<file path="src/rtl/con_run_ctl.sv">
// con_run_ctl: per-channel RUN/START synchronisers, diag function decode,
// microcode state flags and diag readback. Define CON_RUN_STEP_EN for single-step.
module con_run_ctl #(
  parameter int NCH        = 2,
  parameter int SYNC_DEPTH = 3,
  parameter int NSTATE     = 4
) (
  input  logic                clk,
  input  logic                MR_RESET,
  input  logic                DIAG_CTL_FUNC_01x,
  input  logic [2:0]          DIAG_DS,
  input  logic [2:0]          DIAG_CH,
  input  logic [NCH-1:0]      HALT,
  input  logic                COND_EBOX_STATE,
  input  logic [2*NSTATE-1:0] MAGIC,
  input  logic                DIAG_READ,
  input  logic [2:0]          DIAG_SEL,
  output logic [NCH-1:0]      RUN,
  output logic [NCH-1:0]      START,
  output logic                IR_STROBE,
  output logic                DRAM_STROBE,
  output logic [NSTATE-1:0]   UCODE_STATE,
  output logic [7:0]          DIAG_DATA
);

  typedef enum logic [2:0] {
    DS_CLR_RUN    = 3'b000,
    DS_SET_RUN    = 3'b001,
    DS_CONTINUE   = 3'b010,
    DS_STEP       = 3'b011,
    DS_IR_STROBE  = 3'b100,
    DS_DRAM_STROBE= 3'b101,
    DS_NOP_6      = 3'b110,
    DS_NOP_7      = 3'b111
  } diag_ds_e;

  diag_ds_e ds;
  logic [NCH-1:0] ch_hit, clr, set_run, cont, step, fire, done;
  logic [NCH-1:0] run_l, pend, step_l;
  logic [NCH-1:0] run_nxt, pend_nxt;
  logic [NCH-1:0][SYNC_DEPTH-1:0] rsync, psync;
  logic [SYNC_DEPTH:0] tap;
  logic [NSTATE-1:0] ucode_nxt;
  logic [7:0] rd;

  always_comb begin
    ds       = diag_ds_e'(DIAG_DS);
    ch_hit   = '0;
    clr      = '0;
    set_run  = '0;
    cont     = '0;
    step     = '0;
    fire     = '0;
    done     = '0;
    run_nxt  = '0;
    pend_nxt = '0;
    RUN      = '0;
    tap      = '0;
    for (int unsigned i = 0; i < NCH; i++) begin
      // Channel numbers >= NCH never match, so out-of-range selects are no-ops.
      ch_hit[i]  = DIAG_CTL_FUNC_01x && (DIAG_CH == 3'(i));
      clr[i]     = (ch_hit[i] && ds == DS_CLR_RUN) || HALT[i];
      set_run[i] = ch_hit[i] && ds == DS_SET_RUN;
      cont[i]    = ch_hit[i] && ds == DS_CONTINUE;
`ifdef CON_RUN_STEP_EN
      step[i]    = ch_hit[i] && ds == DS_STEP;
`endif
      // Fire one edge ahead of the chain output rising, so START is registered
      // and pend/step can clear on the same edge START asserts.
      tap        = {psync[i], pend[i]};
      fire[i]    = tap[SYNC_DEPTH-1] && !tap[SYNC_DEPTH];
      done[i]    = fire[i] && step_l[i];
      RUN[i]     = rsync[i][SYNC_DEPTH-1];
      if (clr[i])                     run_nxt[i] = 1'b0;
      else if (set_run[i] || step[i]) run_nxt[i] = 1'b1;
      else if (done[i])               run_nxt[i] = 1'b0;
      else                            run_nxt[i] = run_l[i];
      pend_nxt[i] = cont[i] || step[i] || (pend[i] && !fire[i]);
    end
  end

  always_comb begin
    ucode_nxt = '0;
    for (int unsigned i = 0; i < NSTATE; i++) begin
      ucode_nxt[i] = (MAGIC[2*i+1] | MAGIC[2*i]) & (UCODE_STATE[i] | MAGIC[2*i+1]);
    end
  end

  always_ff @(posedge clk) begin
    if (MR_RESET) begin
      run_l       <= '0;
      pend        <= '0;
      rsync       <= '0;
      psync       <= '0;
      START       <= '0;
      IR_STROBE   <= 1'b0;
      DRAM_STROBE <= 1'b0;
      UCODE_STATE <= '0;
    end else begin
      run_l       <= run_nxt;
      pend        <= pend_nxt;
      START       <= fire;
      for (int unsigned i = 0; i < NCH; i++) begin
        rsync[i] <= SYNC_DEPTH'({rsync[i], run_l[i]});
        // Gap the chain input on fire so a same-edge re-arm still makes a new edge.
        psync[i] <= SYNC_DEPTH'({psync[i], pend[i] & ~fire[i]});
      end
      IR_STROBE   <= DIAG_CTL_FUNC_01x && ds == DS_IR_STROBE;
      DRAM_STROBE <= DIAG_CTL_FUNC_01x && ds == DS_DRAM_STROBE;
      if (COND_EBOX_STATE) UCODE_STATE <= ucode_nxt;
    end
  end

`ifdef CON_RUN_STEP_EN
  logic [NCH-1:0] step_nxt;

  always_comb begin
    step_nxt = '0;
    for (int unsigned i = 0; i < NCH; i++) begin
      if (clr[i])       step_nxt[i] = 1'b0;
      else if (step[i]) step_nxt[i] = 1'b1;
      else if (done[i]) step_nxt[i] = 1'b0;
      else              step_nxt[i] = step_l[i];
    end
  end

  always_ff @(posedge clk) begin
    if (MR_RESET) step_l <= '0;
    else          step_l <= step_nxt;
  end
`else
  assign step_l = '0;
`endif

  always_comb begin
    case (DIAG_SEL)
      3'd0:    rd = 8'(RUN);
      3'd1:    rd = 8'(pend);
      3'd2:    rd = 8'(run_l);
      3'd3:    rd = 8'(UCODE_STATE);
      3'd4:    rd = 8'({step_l, HALT});
      default: rd = '0;
    endcase
    DIAG_DATA = DIAG_READ ? rd : '0;
  end

endmodule

</file>
<file path="config.mk">
export PLATFORM = asap7
export DESIGN_NAME = con_run_ctl
export DESIGN_NICKNAME = d
export VERILOG_FILES = /design/src/rtl/con_run_ctl.sv
export SDC_FILE = /design/constraint.sdc
export NUM_CORES = 1
export LEC_CHECK = 0
export ABC_CLOCK_PERIOD_IN_PS = 260
export BUFFER_PORTS_ARGS = -buffer_cell BUFx2_ASAP7_75t_R
export CORE_AREA = 1 1 6.6 6.8
export CORNER = TC
export CTS_BUF_LIST = BUFx8_ASAP7_75t_R
export DETAILED_ROUTE_END_ITERATION = 10
export DIE_AREA = 0 0 7.6 7.8
export PLACE_DENSITY = 0.79
export SLEW_MARGIN = 20
export SYNTH_ARGS = -nofsm -noshare
export SYNTH_HDL_FRONTEND = slang
export SYNTH_SLANG_ARGS = --single-unit
</file>
<file path="constraint.sdc">
# times in ps, capacitances in fF
create_clock -name clk -period 260 [get_ports clk]
set_clock_uncertainty 20 [all_clocks]
set_input_delay 39 -clock clk [delete_from_list [all_inputs] [get_ports clk]]
set_output_delay 39 -clock clk [all_outputs]
set_load 3 [all_outputs]
</file>
# == Yosys cells after proc, flatten, opt, wreduce, memory -nomap -nowiden ==
# Cells that the tools add are included.
# word_totals
ff_bits,24
in_bits,24
out_inout_bits,18
wordCells,67
# op_classes
eq_ne,9
muxes,4
n_bitwise,16
n_reduce_logical,27
# op_table
op,n
case mux 4 bit (5 select lines),1
logical AND 1 bit,14
== test 3 x 1 -> 1 bit (second input constant),3
== test 3 x 2 -> 1 bit (second input constant),3
== test 3 bit (second input constant),3
zero test 3 bit,3
2-to-1 mux 8 bit,1
OR 1 bit,8
bitwise AND 1 bit,6
zero test 1 bit,4
logical OR 1 bit,4
OR reduction 2 bit,2
2-to-1 mux 1 bit,2
inverter 1 bit,2

# == Depth between registers and ports, before layout ==
# logic_depth
word_depth,5
depth_mapped,5
mapped_depth_nobuf,4

# == Worst setup path after synthesis ==
# OpenSTA, ideal clock, no wires.
# synth_path
kind,flip-flop to output port
from,reg run_l[0]
to,out DIAG_DATA[0]
arrival_ps,153.0
required_ps,201.0
path_slack_ps,48.0
path_stages_with_launch,5
path_buffers,0
cell_sequence,DFFHQNx1 -> NAND2x1 -> OA21x2 -> AO21x1 -> AO32x1
# synth_via
elab_chain_len,2
# synth_rtl
item,line,source
start: declaration,39,"logic [NCH-1:0] run_l, pend, step_l;"
start signal: assignment,100,run_l <= run_nxt;
case mux 4 bit (5 select lines),136,case (DIAG_SEL)
2-to-1 mux 8 bit,144,DIAG_DATA = DIAG_READ ? rd : '0;
end: declaration,23,output logic [7:0] DIAG_DATA
# No other way between the ends.

# == Worst setup path in the final report ==
# layout_path
from,reg rsync (netlist bit RUN[0])
to,out DIAG_DATA[0]
# layout_via
elab_chain_len,2
# layout_rtl
item,line,source
start: declaration,41,"logic [NCH-1:0][SYNC_DEPTH-1:0] rsync, psync;"
start signal: indexed assignment,104,"rsync[i] <= SYNC_DEPTH'({rsync[i], run_l[i]});"
case mux 4 bit (5 select lines),136,
2-to-1 mux 8 bit,144,
# No other way between the ends.

==> report_table.html <==
<table>
<tr><th>Metric</th><th>Value</th></tr>
<tr><th colspan="2">Route</th></tr>
<tr><td>DRC violations left</td><td>0</td></tr>
<tr><td>Antenna-violating nets left</td><td>0</td></tr>
<tr><td>DR WL/cell</td><td>1.31 microns</td></tr>
<tr><td>DR iter-0 viols</td><td>40</td></tr>
<tr><td>Total vias in the final route</td><td>1,106</td></tr>
<tr><td>Total routed wirelength</td><td>268 microns</td></tr>
<tr><td>M4 layer wire length in the routed design</td><td>23 microns</td></tr>
<tr><td>Detailed-routing iteration count for the pre-antenna-repair pass</td><td>2</td></tr>
<tr><td>Via density per instance</td><td>5.42</td></tr>
<tr><td>M3 WL post-DR</td><td>about 130 microns</td></tr>
<tr><td>Wire length on M2</td><td>between 80 and 90 microns</td></tr>
<tr><th colspan="2">Placement</th></tr>
<tr><td>Area of placed instances</td><td>about 18 sq um</td></tr>
<tr><td>Buffers on Ports</td><td>37</td></tr>
<tr><td>Placer's final routability congestion estimate</td><td>roughly 0.47</td></tr>
<tr><td>Post-DP HPWL</td><td>216 microns</td></tr>
<tr><th colspan="2">Final layout</th></tr>
<tr><td>Fraction of layout cells with a size suffix above 1</td><td>42.6%</td></tr>
<tr><td>Finished Core Util</td><td>between 60 and 70%</td></tr>
<tr><td>Fill cell count</td><td>182</td></tr>
<tr><td>Number of antenna repair diodes</td><td>0</td></tr>
<tr><td>Finished layout cell area</td><td>19.1 sq um</td></tr>
<tr><td>Nets</td><td>~190</td></tr>
<tr><td>Signed area change from the synthesized netlist to the final layout</td><td>28.8%</td></tr>
<tr><th colspan="2">Synthesis</th></tr>
<tr><td>Cell area after technology mapping</td><td>14.8 sq um</td></tr>
<tr><td>Number of register bits inferred by synthesis</td><td>24</td></tr>
<tr><td>Count of warnings emitted by yosys</td><td>1</td></tr>
<tr><td>Mean instance size in the synthesized netlist</td><td>0.122 sq um</td></tr>
<tr><td>Post-synthesis cell count</td><td>122</td></tr>
<tr><td>Post-synthesis sequential area ratio</td><td>47.2%</td></tr>
<tr><td>Cell variety after synth</td><td>22</td></tr>
<tr><th colspan="2">Floorplanning</th></tr>
<tr><td>Site Rows</td><td>21</td></tr>
<tr><td>Die width</td><td>between 7 and 8 microns</td></tr>
<tr><td>Initial Util</td><td>~47%</td></tr>
<tr><td>Die area</td><td>59.3 sq um</td></tr>
<tr><td>Top Ports</td><td>42</td></tr>
<tr><td>Height of the chip</td><td>about 7.8 microns</td></tr>
<tr><td>Core Footprint</td><td>31.5 sq um</td></tr>
<tr><th colspan="2">Hold path</th></tr>
<tr><td>Class of the tightest hold or removal check</td><td>input pin to flip-flop</td></tr>
<tr><td>Start point of the worst min-delay path</td><td>MR_RESET</td></tr>
<tr><td>Cell depth of the worst min-delay path</td><td>2</td></tr>
<tr><td>Worst hold endpoint</td><td>psync[1]$_SDFF_PP0_</td></tr>
<tr><th colspan="2">Power</th></tr>
<tr><td>IR drop worst, VDD</td><td>6040 uV</td></tr>
<tr><td>Sw power</td><td>0.0000499 W</td></tr>
<tr><td>Sequential Power Share</td><td>51.8%</td></tr>
<tr><td>Total power of the final layout</td><td>0.000215 W</td></tr>
<tr><td>Internal power</td><td>between 0.00015 and 0.0002 W</td></tr>
<tr><td>Fraction of power consumed by the clock network</td><td>roughly a third</td></tr>
<tr><td>Proportion of power drawn by combinational gates</td><td>a little over an eighth</td></tr>
<tr><td>Total power divided by cell area</td><td>11,300 nW/um^2</td></tr>
<tr><td>Total leakage power</td><td>16.8 nW</td></tr>
<tr><td>Fraction of power spent switching nets</td><td>23.2%</td></tr>
<tr><th colspan="2">Setup path</th></tr>
<tr><td>Reg2reg path depth</td><td>4</td></tr>
<tr><td>Critical path required time</td><td>201 ps</td></tr>
<tr><td>Critical Setup Path Class</td><td>flip-flop to output port</td></tr>
<tr><td>Arrival time of data at the critical path endpoint</td><td>208 ps</td></tr>
<tr><td>CP Capture Type</td><td>output port</td></tr>
<tr><td>Crit Path Max Fanout</td><td>2</td></tr>
<tr><td>Crit path from</td><td>RUN[0]$_SDFF_PP0_</td></tr>
<tr><td>Worst R2R Start</td><td>run_l[1]$_SDFFE_PP0P_</td></tr>
<tr><td>Worst reg2reg endpoint</td><td>run_l[1]$_SDFFE_PP0P_</td></tr>
<tr><td>Worst setup slack for register-to-register paths</td><td>approximately 86 ps</td></tr>
<tr><td>Startpoint class of the critical path</td><td>flip-flop</td></tr>
<tr><th colspan="2">STA</th></tr>
<tr><td>Worst hold slack</td><td>around 3.4 ps</td></tr>
<tr><td>Unrepaired setup endpoints after global routing</td><td>yes</td></tr>
<tr><td>Number of hold violations in the final report</td><td>0</td></tr>
<tr><td>Max_slew headroom</td><td>80.4%</td></tr>
<tr><td>Final setup slack of the worst path</td><td>-7.39 ps</td></tr>
<tr><td>Period Utilization, post-route</td><td>103%</td></tr>
<tr><td>Number of failing setup endpoints in the final timing report</td><td>2</td></tr>
<tr><td>Pins over their slew limit</td><td>0</td></tr>
<tr><td>Tmin final</td><td>between 200 and 300 ps</td></tr>
<tr><td>Worst-margin pin slew</td><td>62.6 ps</td></tr>
<tr><td>Max Freq</td><td>3740 MHz</td></tr>
<tr><th colspan="2">Clock tree</th></tr>
<tr><td>Longest Clk Path Bufs</td><td>2</td></tr>
<tr><td>Latest clock arrival within the worst-skew pair</td><td>45 ps</td></tr>
<tr><td>Clock slew at reported path FFs</td><td>18 ps</td></tr>
<tr><td>Root buf cell</td><td>BUFx8_ASAP7_75t_R</td></tr>
<tr><td>Total clock buffers created by CTS</td><td>3</td></tr>
<tr><td>TritonCTS sink count</td><td>24</td></tr>
<tr><td>Clock H-tree levels</td><td>1</td></tr>
<tr><td>CTS tree</td><td>done</td></tr>
<tr><th colspan="2">Global routing</th></tr>
<tr><td>Residual overflow from global routing</td><td>0</td></tr>
<tr><td>Largest net degree at the start of global routing</td><td>15</td></tr>
<tr><td>Global-route wire length before repair</td><td>439 microns</td></tr>
<tr><td>Vias in the first global route</td><td>1,124</td></tr>
<tr><td>GRT Resource Usage Total</td><td>5.73%</td></tr>
<tr><th colspan="2">Outcome</th></tr>
<tr><td>Status</td><td>finished, violations left</td></tr>
<tr><td>Failing checks</td><td>setup timing</td></tr>
<tr><th colspan="2">Job</th></tr>
<tr><td># Max-Cap Violations</td><td>0</td></tr>
</table>
-- per-layer routing --
metal / vias up / GRT usage (%) / part of all wire, %
M1: 456 / - / -
M2: 546 / 10.0 / 31
M3: 68 / 12.4 / 49
M4: 36 / 2.34 / 8.6
M5: 0 / 3.35 / 11
M6: 0 / 0 / 0
M7: - / 0 / 0
-- registers in the layout, summed over array words and instances, names as in the netlist --
register	flops
psync	6
UCODE_STATE	4
rsync	4
RUN	2
START	2
pend	2
run_l	2
DRAM_STROBE	1
IR_STROBE	1
-- cell usage in the layout, fill, tap and decap left out, types with 3 or more instances in the layout --
master,n
AO21x1_ASAP7_75t_R,9
BUFx3_ASAP7_75t_R,5
BUFx2_ASAP7_75t_R,39
DFFHQNx1_ASAP7_75t_R,24
AND4x1_ASAP7_75t_R,3
AND2x2_ASAP7_75t_R,8
NOR2x1_ASAP7_75t_R,12
BUFx8_ASAP7_75t_R,3
INVx1_ASAP7_75t_R,26
OA21x2_ASAP7_75t_R,6
OR4x1_ASAP7_75t_R,4
TIELOx1_ASAP7_75t_R,4
-- cells in the mapped netlist --
cell                  count  area (sq um)
TIELOx1_ASAP7_75t_R       1        0.0437
BUFx2_ASAP7_75t_R         8         0.583
DFFHQNx1_ASAP7_75t_R     24          7.00
AND4x1_ASAP7_75t_R        3         0.306
AND5x1_ASAP7_75t_R        2         0.233
BUFx3_ASAP7_75t_R         1        0.0875
INVx1_ASAP7_75t_R        26          1.14
BUFx6f_ASAP7_75t_R        2         0.292
NAND2x1_ASAP7_75t_R       2         0.175
INVx2_ASAP7_75t_R         2         0.117
AO32x1_ASAP7_75t_R        2         0.233
OA21x2_ASAP7_75t_R        6         0.612
AND2x2_ASAP7_75t_R        8         0.700
AND4x2_ASAP7_75t_R        2         0.233
OA211x2_ASAP7_75t_R       2         0.233
OAI21x1_ASAP7_75t_R       2         0.233
OR3x1_ASAP7_75t_R         1        0.0875
AO21x1_ASAP7_75t_R        9         0.787
AO21x2_ASAP7_75t_R        1         0.102
NOR2x1_ASAP7_75t_R       12          1.05
AND3x1_ASAP7_75t_R        2         0.175
OR4x1_ASAP7_75t_R         4         0.408
-- final cells by class --
class | instances | area, sq um | area share (%)
Sequential cell | 24 | 7.00 | 36.6
Inverter | 28 | 1.25 | 6.56
Tap cell | 42 | 1.22 | 6.41
Clock buffer | 3 | 0.525 | 2.75
Multi-Input combinational cell | 58 | 5.57 | 29.2
Clock inverter | 1 | 0.0729 | 0.382
Tie cell | 4 | 0.175 | 0.916
Timing Repair Buffer | 44 | 3.28 | 17.2
-- critical path, cell delays in order (launching register included) --
cell and delay (ps):
DFFHQNx1_ASAP7_75t_R 51, INVx1_ASAP7_75t_R 13, OA21x2_ASAP7_75t_R 24, AO21x1_ASAP7_75t_R 20
AO32x1_ASAP7_75t_R 31, BUFx3_ASAP7_75t_R 23
-- per-stage QoR --
| step | std cells | setup TNS [ps] | worst slack, ps |
|---|---|---|---|
| 5_1_grt | 204 | -21.3 | -12.6 |
| 3_3_place_gp | 193 | 0 | 23.4 |
| 3_5_place_dp | 193 | 0 | 17.8 |
| 6_report | 204 | -12.6 | -7.39 |
| 2_1_floorplan | 125 | 0 | 48.0 |
| 4_1_cts | 202 | -9.87 | -5.22 |
-- power groups by stage --
stage	clock (W)	combinational (W)	sequential, W
5_1_grt	0.0000794	0.0000292	0.000111
3_3_place_gp	0	0.0000261	0.000115
6_report	0.0000758	0.0000279	0.000111
2_1_floorplan	0	0.0000178	0.000115
4_1_cts	0.0000760	0.0000276	0.000112
3_5_place_dp	0	0.0000265	0.000115
-- worst max-delay path by stage --
| stage | slack [ps] | endpoint | cells past startpoint |
|---|---|---|---|
| 3_5_place_dp | 18 | DIAG_DATA[1] | 6 |
| 3_3_place_gp | 23 | DIAG_DATA[0] | 6 |
| 6_report | -7 | DIAG_DATA[0] | 5 |
| 5_1_grt | -13 | DIAG_DATA[0] | 5 |
| 2_1_floorplan | 48 | DIAG_DATA[0] | 4 |
| 4_1_cts | -5 | DIAG_DATA[0] | 5 |
-- timing repair --
item	4_1_cts	5_1_grt
endpoints found under the hold margin	4	1
setup buffers	2	1
setup endpoints to repair	2	2
pin swaps	0	3
gates resized for setup	2	0
hold buffers	3	1
-- cells by family after synthesis --
kind of cell	Yosys count	share of synthesized area, %
other	1	0.295
AO/OA/AOI/OAI	22	14.8
AND/OR/NAND/NOR	36	22.7
buffers and inverters	39	14.9
flip-flops	24	47.2
No activity file was read; power rests on OpenSTA's default activity.
